## src/rtl/dmem_arbiter.sv

```systemverilog
// dmem_arbiter: round-robin owner arbitration of the single-port data
// memory between the load/store unit (port 0) and DMA (port 1).
module dmem_arbiter #(
  parameter int DEPTH     = 64,
  parameter int MAX_BURST = 4
) (
  input  logic        clk,
  input  logic        rst_n,
  input  logic        req0,
  input  logic        req1,
  input  logic        we0,
  input  logic        we1,
  input  logic [31:0] addr0,
  input  logic [31:0] addr1,
  input  logic [31:0] wdata0,
  input  logic [31:0] wdata1,
  input  logic        lock0,
  input  logic        lock1,
  output logic        gnt0,
  output logic        gnt1,
  output logic        rvalid0,
  output logic        rvalid1,
  output logic [31:0] rdata0,
  output logic [31:0] rdata1,
  output logic        err0,
  output logic        err1,
  output logic        mem_WE,
  output logic [31:0] mem_A,
  output logic [31:0] mem_WD,
  input  logic [31:0] mem_RD
);

  localparam int CW = $clog2(MAX_BURST + 1);
  localparam logic [CW-1:0] MAXC = CW'(MAX_BURST);
  localparam logic [31:0] DEPTH_W = 32'(DEPTH);

  localparam logic [1:0] S_IDLE = 2'd0;
  localparam logic [1:0] S_OWN0 = 2'd1;
  localparam logic [1:0] S_OWN1 = 2'd2;

  logic [1:0]    r_state;
  logic [1:0]    w_state_nxt;
  logic          r_rr_ptr;
  logic          w_rr_nxt;
  logic [CW-1:0] r_beat_cnt;
  logic [CW-1:0] w_cnt_nxt;
  logic [CW-1:0] w_cnt_inc;

  logic          r_rvalid0;
  logic          r_rvalid1;
  logic          r_err0;
  logic          r_err1;
  logic [31:0]   r_rdata0;
  logic [31:0]   r_rdata1;

  logic          w_gnt0;
  logic          w_gnt1;
  logic          w_beat0;
  logic          w_beat1;
  logic          w_beat;
  logic [31:0]   w_addr;
  logic [31:0]   w_wdata;
  logic          w_we;
  logic          w_in_range;
  logic          w_lock;
  logic          w_req_own;
  logic          w_req_oth;
  logic [1:0]    w_oth_state;

  assign w_gnt0 = (r_state == S_OWN0);
  assign w_gnt1 = (r_state == S_OWN1);
  assign w_beat0 = req0 & w_gnt0;
  assign w_beat1 = req1 & w_gnt1;
  assign w_beat = w_beat0 | w_beat1;

  // Owner mux: the non-owner's inputs never reach the memory
  assign w_addr = w_gnt1 ? addr1 : addr0;
  assign w_wdata = w_gnt1 ? wdata1 : wdata0;
  assign w_we = w_gnt1 ? we1 : we0;
  assign w_in_range = (w_addr < DEPTH_W);

  assign w_lock = w_gnt1 ? lock1 : lock0;
  assign w_req_own = w_gnt1 ? req1 : req0;
  assign w_req_oth = w_gnt1 ? req0 : req1;
  assign w_oth_state = w_gnt1 ? S_OWN0 : S_OWN1;

  assign mem_WE = w_beat & w_we & w_in_range;
  assign mem_A = w_beat ? w_addr : '0;
  assign mem_WD = w_beat ? w_wdata : '0;

  assign w_cnt_inc = (w_beat && r_beat_cnt != MAXC)
                   ? r_beat_cnt + 1'b1 : r_beat_cnt;

  always_comb begin
    w_state_nxt = r_state;
    w_rr_nxt = r_rr_ptr;
    w_cnt_nxt = w_cnt_inc;
    unique case (r_state)
      S_IDLE: begin
        w_cnt_nxt = '0;
        if (req0 && req1)
          w_state_nxt = r_rr_ptr ? S_OWN1 : S_OWN0;
        else if (req0)
          w_state_nxt = S_OWN0;
        else if (req1)
          w_state_nxt = S_OWN1;
      end
      S_OWN0, S_OWN1: begin
        if (!w_lock) begin
          if (!w_req_own) begin
            w_state_nxt = w_req_oth ? w_oth_state : S_IDLE;
            w_rr_nxt = ~w_gnt1;
            w_cnt_nxt = '0;
          end else if (w_cnt_inc == MAXC && w_req_oth) begin
            w_state_nxt = w_oth_state;
            w_rr_nxt = ~w_gnt1;
            w_cnt_nxt = '0;
          end
        end
      end
      default: begin
        w_state_nxt = S_IDLE;
        w_cnt_nxt = '0;
      end
    endcase
  end

  always_ff @(posedge clk or negedge rst_n) begin
    if (!rst_n) begin
      r_state <= S_IDLE;
      r_rr_ptr <= 1'b0;
      r_beat_cnt <= '0;
      r_rvalid0 <= 1'b0;
      r_rvalid1 <= 1'b0;
      r_err0 <= 1'b0;
      r_err1 <= 1'b0;
      r_rdata0 <= '0;
      r_rdata1 <= '0;
    end else begin
      r_state <= w_state_nxt;
      r_rr_ptr <= w_rr_nxt;
      r_beat_cnt <= w_cnt_nxt;
      r_rvalid0 <= w_beat0 & ~we0;
      r_rvalid1 <= w_beat1 & ~we1;
      r_err0 <= w_beat0 & ~w_in_range;
      r_err1 <= w_beat1 & ~w_in_range;
      if (w_beat0 && !we0)
        r_rdata0 <= w_in_range ? mem_RD : '0;
      if (w_beat1 && !we1)
        r_rdata1 <= w_in_range ? mem_RD : '0;
    end
  end

  assign gnt0 = w_gnt0;
  assign gnt1 = w_gnt1;
  assign rvalid0 = r_rvalid0;
  assign rvalid1 = r_rvalid1;
  assign err0 = r_err0;
  assign err1 = r_err1;
  assign rdata0 = r_rdata0;
  assign rdata1 = r_rdata1;

endmodule

```

## config.mk

```make
export PLATFORM = asap7
export DESIGN_NAME = dmem_arbiter
export DESIGN_NICKNAME = d
export VERILOG_FILES = /design/src/rtl/dmem_arbiter.sv
export SDC_FILE = /design/constraint.sdc
export NUM_CORES = 1
export LEC_CHECK = 0
export BUFFER_PORTS_ARGS = -buffer_cell BUFx2_ASAP7_75t_R
export CAP_MARGIN = 20
export CORE_MARGIN = 0.75
export CORE_UTILIZATION = 51
export CORNER = TC
export CTS_CLUSTER_DIAMETER = 40
export DETAILED_ROUTE_END_ITERATION = 8
export HOLD_SLACK_MARGIN = 12.0
export PLACE_DENSITY = 0.88
export RECOVER_POWER = 100
export SYNTH_ARGS = -nofsm -noshare
export SYNTH_HDL_FRONTEND = slang
export SYNTH_SLANG_ARGS = --single-unit
```

## constraint.sdc

```tcl
# times in ps, capacitances in fF
create_clock -name clk -period 550 [get_ports clk]
set_input_delay 110 -clock clk [delete_from_list [all_inputs] [get_ports clk]]
set_output_delay 110 -clock clk [all_outputs]
set_load 3 [all_outputs]
```

==> results of run 1 <==
per-stage QoR:
step                      hold slack [ps]  power, mW  setup slack (ps)  instances
after floorplan                      74.3      0.615               136        649
after global placement               76.9      0.744              95.0       1004
after detailed placement             77.9      0.747              92.9       1004
after CTS                            66.3      0.849              23.7       1019
after global routing                 63.5      0.878              3.36       1019
final                                66.7      0.846              17.3       1019
synth_stat cells:
master	count
AO221x1	1
DFFASRHQNx1	74
INVx1	76
OR3x1	5
NOR2x2	2
BUFx12f	6
OA211x2	3
INVx2	1
OR4x1	13
OR2x2	1
NAND2x1	4
AOI22x1	1
AO21x1	73
AND2x4	2
OR5x2	1
BUFx2	34
NOR2x1	67
XNOR2x2	1
AOI21x1	2
OA21x2	3
TIEHIx1	1
AND3x2	1
BUFx3	1
AO22x1	1
AO211x2	1
OAI21x1	1
AND3x1	68
AND2x2	65
AO32x1	2
AO21x2	60
INVx3	1
OR5x1	3
NAND2x2	1
per-layer routing:
metal  up-vias  routed length [um]
M1        2514                   -
M7           -                   0
M3         690                 844
M2        3295                 573
M6           0                   1
M5           2                 159
M4         167                 349
final timing paths:
| path | cells past startpoint | endpoint | slack [ps] |
|---|---|---|---|
| min reg2reg | 2 | rdata0[17]$_DFFE_PN0P_ | 78 |
| min in group asynchronous | 1 | rvalid0$_DFF_PN0_ | 72 |
| max in group asynchronous | 2 | rdata1[25]$_DFFE_PN0P_ | 335 |
| max | 5 | mem_WD[19] | 17 |
| min | 2 | rdata1[0]$_DFFE_PN0P_ | 67 |
| max reg2reg | 6 | rdata0[22]$_DFFE_PN0P_ | 73 |
power by group:
part	total, mW	switching (mW)	internal [mW]
sequential	0.206	0.0330	0.173
combinational	0.537	0.287	0.250
clock	0.103	0.0551	0.0477
cell usage in the layout (no fill, tap or decap), types with 9 or more instances in the layout:
cell type | synthesis | routed
TIEHIx1 | 1 | 74
NOR2x1 | 67 | 69
AO21x2 | 60 | 60
BUFx4 | 0 | 9
AND2x2 | 65 | 67
BUFx2 | 34 | 305
DFFASRHQNx1 | 74 | 74
OR4x1 | 13 | 13
AND3x1 | 68 | 68
INVx1 | 76 | 77
AO21x1 | 73 | 73
state kept, by name, summed over array words and instances, names as in the netlist:
| register | count |
|---|---|
| r_rr_ptr | 1 |
| r_beat_cnt | 3 |
| rvalid1 | 1 |
| rvalid0 | 1 |
| err0 | 1 |
| r_state | 2 |
| rdata1 | 32 |
| err1 | 1 |
| rdata0 | 32 |
cell type report:
cell class / count / share of cell area, %
Clock buffer: 12 / 1.41
Inverter: 78 / 3.55
Clock inverter: 3 / 0.286
Multi-Input combinational cell: 382 / 36.4
Timing Repair Buffer: 310 / 23.5
Tie cell: 74 / 3.34
Tap cell: 86 / 2.59
Sequential cell: 74 / 28.9
critical path, cell delays in order (launching register included):
cell,delay (ps)
DFFASRHQNx1,85
NAND2x1,85
BUFx3,80
AO21x1,38
AND2x2,21
BUFx2,23
kinds of logic (layout without fill, tap and decap cells):
family,Yosys count,in the layout,share of synthesized area [%]
xor gates and xnor gates,1,1,0.225
and+or+nand+nor,233,233,29.5
other,1,74,0.0614
DFF,74,74,39.4
AOI/OAI and AO/OA,148,148,20.2
buffers and inverters,119,403,10.7
==> out/qor.txt, run 1 <==
Max-Cap Viols: 0
Layout area overhead: 36.0%
worst-skew pair later-pin latency: 63 ps
global-route track usage on M3: 24.3%
synthesized area: 71.3 sq um
PwrDens: 8730 nW/um^2
Tot GR Track Use: 13.2%
cells after synthesis: 576
fraction of layout instances using a drive strength above 1: 49.7%
CTS Buf Count: 9
Hold Crit Class: in2reg
crit path kind: reg2out
# resized after CTS: 0
number of synthesized register bits: 74
worst r2r src: r_state[1]$_DFFE_PN0P_
Placed Area: 95.6 sq um
GRT overflow: 0
CTS H-Tree Depth: 3
CP required: 440 ps
Antenna diodes: 0
worst slew pin tran: 253 ps
Yosys top cell area share: 39.4%
# hold bufs at CTS: 0
leakage power: 82.5 nW
DRT antenna net count: 0
CTS Buffer Depth: 2
I/O Pins: 303
Critical Path AT: 423 ps
largest net degree at the start of global routing: 69
# rows: 43
CTS tree: built
Setup crit start kind: register
Total Routed Length: 1930 um
Peak Freq: 1880 MHz
number of global-route vias before repair: 6548
die area: 177 sq um
Die X: 13.3 um
final RePlAce weighted congestion: 0.612
DIE HEIGHT: 13.3 um
Final Cell Area: 96.9 sq um
clk_skew: 3.89 ps
Seq/Total Area, Yosys: 39.4%
GRT busiest layer: M2
Peak supply drop: 0.00277 V
Register Area: 28.1 sq um
1st-pass router iterations: 4
synth warn: 1
Final Slew Violations: 0
CP Capture Type: output port
outcome: complete, no violations
Final Core Density: 70.9%
Nets: 1097
Mean Syn Cell Area: 0.124 sq um
Avg WL per Cell: 1.89 um
vias per cell: 6.54
Multi-input gate area: 35.3 sq um
RSZ-0062 raised after global routing: false
CORE AREA: 137 sq um
Finish-stage setup viols: 0
Setup Buffers After CTS: 0
root buf cell: BUFx4
M2 usage in global routing: 26.6%
Sink Count: 74
DRC Markers: 0
initial core utilization: 52.1%
global-route wire length before repair: 3040 um
Area contributors post-synth: DFFASRHQNx1, AO21x1, AO21x2
Reg clk slew, reported paths: 24 ps
M4 Resource Use GR: 7.96%
CP Max Fanout: 51
FILL cells: 757
via count: 6668
synth unique cells: 33
Final TNS setup: 0 ps
Hold Vio Cnt, Final: 0
worst rel slew slack: 20.9%
post-route minimum period: 533 ps
PortBufs: 302
DP Wirelength: 1520 um
CP startpoint: r_state[0]$_DFFE_PN0P_
hold path start: mem_RD[0]
Final period util: 96.8%
violation count after the first detailed-routing iteration: 144
cell taking the most area after synthesis: DFFASRHQNx1
No activity file was read; power rests on OpenSTA's default activity.
==> run 2, diff against run 1 <==
Settings changed: CORE_UTILIZATION 51 to 52, CTS_BUF_LIST set to BUFx4_ASAP7_75t_R, PLACE_DENSITY 0.88 to 0.9.
==> out/qor.txt, run 2 (synthesis results as in run 1) <==
Final period util: 94.9% (-1.9 points)
Setup Buffers After CTS: 0 (unchanged)
# resized after CTS: 0 (unchanged)
Finish-stage setup viols: 0 (unchanged)
worst rel slew slack: 35.0% (+14 points)
Layout area overhead: 35.8%
CTS Buf Count: 9 (unchanged)
Placed Area: 95.6 sq um (unchanged)
CTS Buffer Depth: 2 (unchanged)
Antenna diodes: 0 (unchanged)
Sink Count: 74 (unchanged)
initial core utilization: 52.6% (+0.48 points)
Final Slew Violations: 0 (unchanged)
Hold Vio Cnt, Final: 0 (unchanged)
CORE AREA: 135 sq um (-0.92%)
RSZ-0062 raised after global routing: false
I/O Pins: 303 (unchanged)
DRT antenna net count: 0 (unchanged)
Hold Crit Class: in2reg
root buf cell: BUFx4
DRC Markers: 0 (unchanged)
die area: 174 sq um (-1.7%)
largest net degree at the start of global routing: 69 (unchanged)
# hold bufs at CTS: 0 (unchanged)
commonest non-fill, non-tap cell in the layout: BUFx2
Sw Pwr: 0.373 mW (-0.48%)
final RePlAce weighted congestion: 0.619 (+1.0%)
Reg power frac: 24.8% (+0.4 points)
outcome: complete, no violations
# rows: 43 (unchanged)
vias per cell: 6.50 (-0.64%)
worst slew pin tran: 208 ps (-44.8 ps)
DP Wirelength: 1530 um (+0.33%)
CP Capture Type: output port
global-route wire length before repair: 3050 um (+0.30%)
leakage power: 82.1 nW (-0.43%)
Hold Slack: 68.0 ps (+1.29 ps)
number of global-route vias before repair: 6464 (-1.3%)
Reg clk slew, reported paths: 22 ps (-2 ps)
Peak Freq: 1920 MHz (+2.0%)
Avg WL per Cell: 1.89 um (about the same)
Sw Share: 44.7% (+0.39 points)
Setup WS pre-CTS: 87.5 ps (-5.39 ps)
PwrDens: 8630 nW/um^2 (-1.2%)
CP required: 440 ps (about the same)
Logic pwr share: 64.5% (+1.0 points)
commonest cells after routing, fill and taps aside: BUFx2, INVx1, DFFASRHQNx1, TIEHIx1, AO21x1
Max-Cap Viols: 0 (unchanged)
CP Max Fanout: 49 (-3.9%)
Setup crit start kind: register
1st-pass router iterations: 4 (unchanged)
Final TNS setup: 0 ps (unchanged)
CTS tree: built
Nets: 1097 (unchanged)
Tot GR Track Use: 13.4% (+0.23 points)
CTS H-Tree Depth: 3 (unchanged)
via count: 6625 (-0.64%)
Peak supply drop: 0.00404 V (+46%)
Die X: 13.2 um (-0.86%)
worst-skew pair later-pin latency: 61 ps (about the same)
GRT overflow: 0 (unchanged)
Total Routed Length: 1930 um (about the same)
Pint: 0.461 mW (-2.1%)
post-route minimum period: 522 ps (-10.5 ps)
Clk pwr share: 10.7% (-1.4 points)
clk_skew: 3.66 ps (-0.231 ps)
Critical Path AT: 412 ps (-10 ps)
Final Cell Area: 96.8 sq um (-0.15%)
PortBufs: 302 (unchanged)
PnR worst setup slack: 27.8 ps (+10.5 ps)
fraction of layout instances using a drive strength above 1: 50.1% (+0.32 points)
violation count after the first detailed-routing iteration: 157 (+9.0%)
crit path kind: reg2out
DIE HEIGHT: 13.2 um (-0.86%)
==> run 2: cell types whose count changed in the layout (fill, tap and decap cells not counted), sizes merged <==
cell | previous run | this run
BUF | 322 | 321
INV | 81 | 82
==> run 2: routing by layer <==
metal / part of all wire [%] / vias to the layer above / wire, um / global-route usage [%]
M1: - / 2514 / - / -
M2: 29 / 3298 / 562 / 25.5
M3: 45 / 652 / 872 / 25.3
M4: 18 / 159 / 352 / 9.41
M5: 7.2 / 2 / 139 / 6.29
M6: 0.052 / 0 / 1 / 0.0732
M7: 0 / - / 0 / 0
==> run 2: final cells by class <==
| cell class | count | area, sq um |
|---|---|---|
| multi-input cells | 382 | 35.4 |
| repair buffers | 310 | 22.7 |
| inverters | 78 | 3.46 |
| fillers | 751 | 38.7 |
| clock inverters | 4 | 0.248 |
| tie cells | 74 | 3.24 |
| clock buffers | 11 | 1.12 |
| well taps | 86 | 2.51 |
| flip-flops and latches | 74 | 28.1 |
==> run 2: critical path: stages, from the launching register on <==
cell and delay [ps]:
DFFASRHQNx1 75, INVx2 43, NAND2x2 61, BUFx3 71
AO21x1 35, AND2x2 20, BUFx2 23
==> run 2: worst paths after layout <==
check / start / endpoint / slack [ps] / depth (start not counted)
max: r_state[1]$_DFFE_PN0P_ / mem_WD[30] / 28 / 6
min: mem_RD[1] / rdata1[1]$_DFFE_PN0P_ / 68 / 2
min in group asynchronous: rst_n / rvalid0$_DFF_PN0_ / 77 / 1
max in group asynchronous: rst_n / rdata0[28]$_DFFE_PN0P_ / 331 / 2
min reg2reg: rdata0[18]$_DFFE_PN0P_ / rdata0[18]$_DFFE_PN0P_ / 77 / 2
max reg2reg: r_state[1]$_DFFE_PN0P_ / rdata0[22]$_DFFE_PN0P_ / 122 / 7
==> run 2: per-stage QoR <==
stage	std cells	total power [mW]	util [%]
3_3_place_gp	1004	0.744	70.6
4_1_cts	1019	0.835	71.6
3_5_place_dp	1004	0.747	70.6
6_report	1019	0.835	71.5
5_1_grt	1019	0.864	71.5
2_1_floorplan	649	0.615	-
==> run 2: power groups by stage <==
stage	Clock [mW]	Combinational, mW	Sequential, mW
floorplan	0	0.411	0.204
global placement	0	0.534	0.210
detailed placement	0	0.537	0.210
CTS	0.0896	0.538	0.207
global route	0.0940	0.560	0.210
finish	0.0890	0.539	0.207
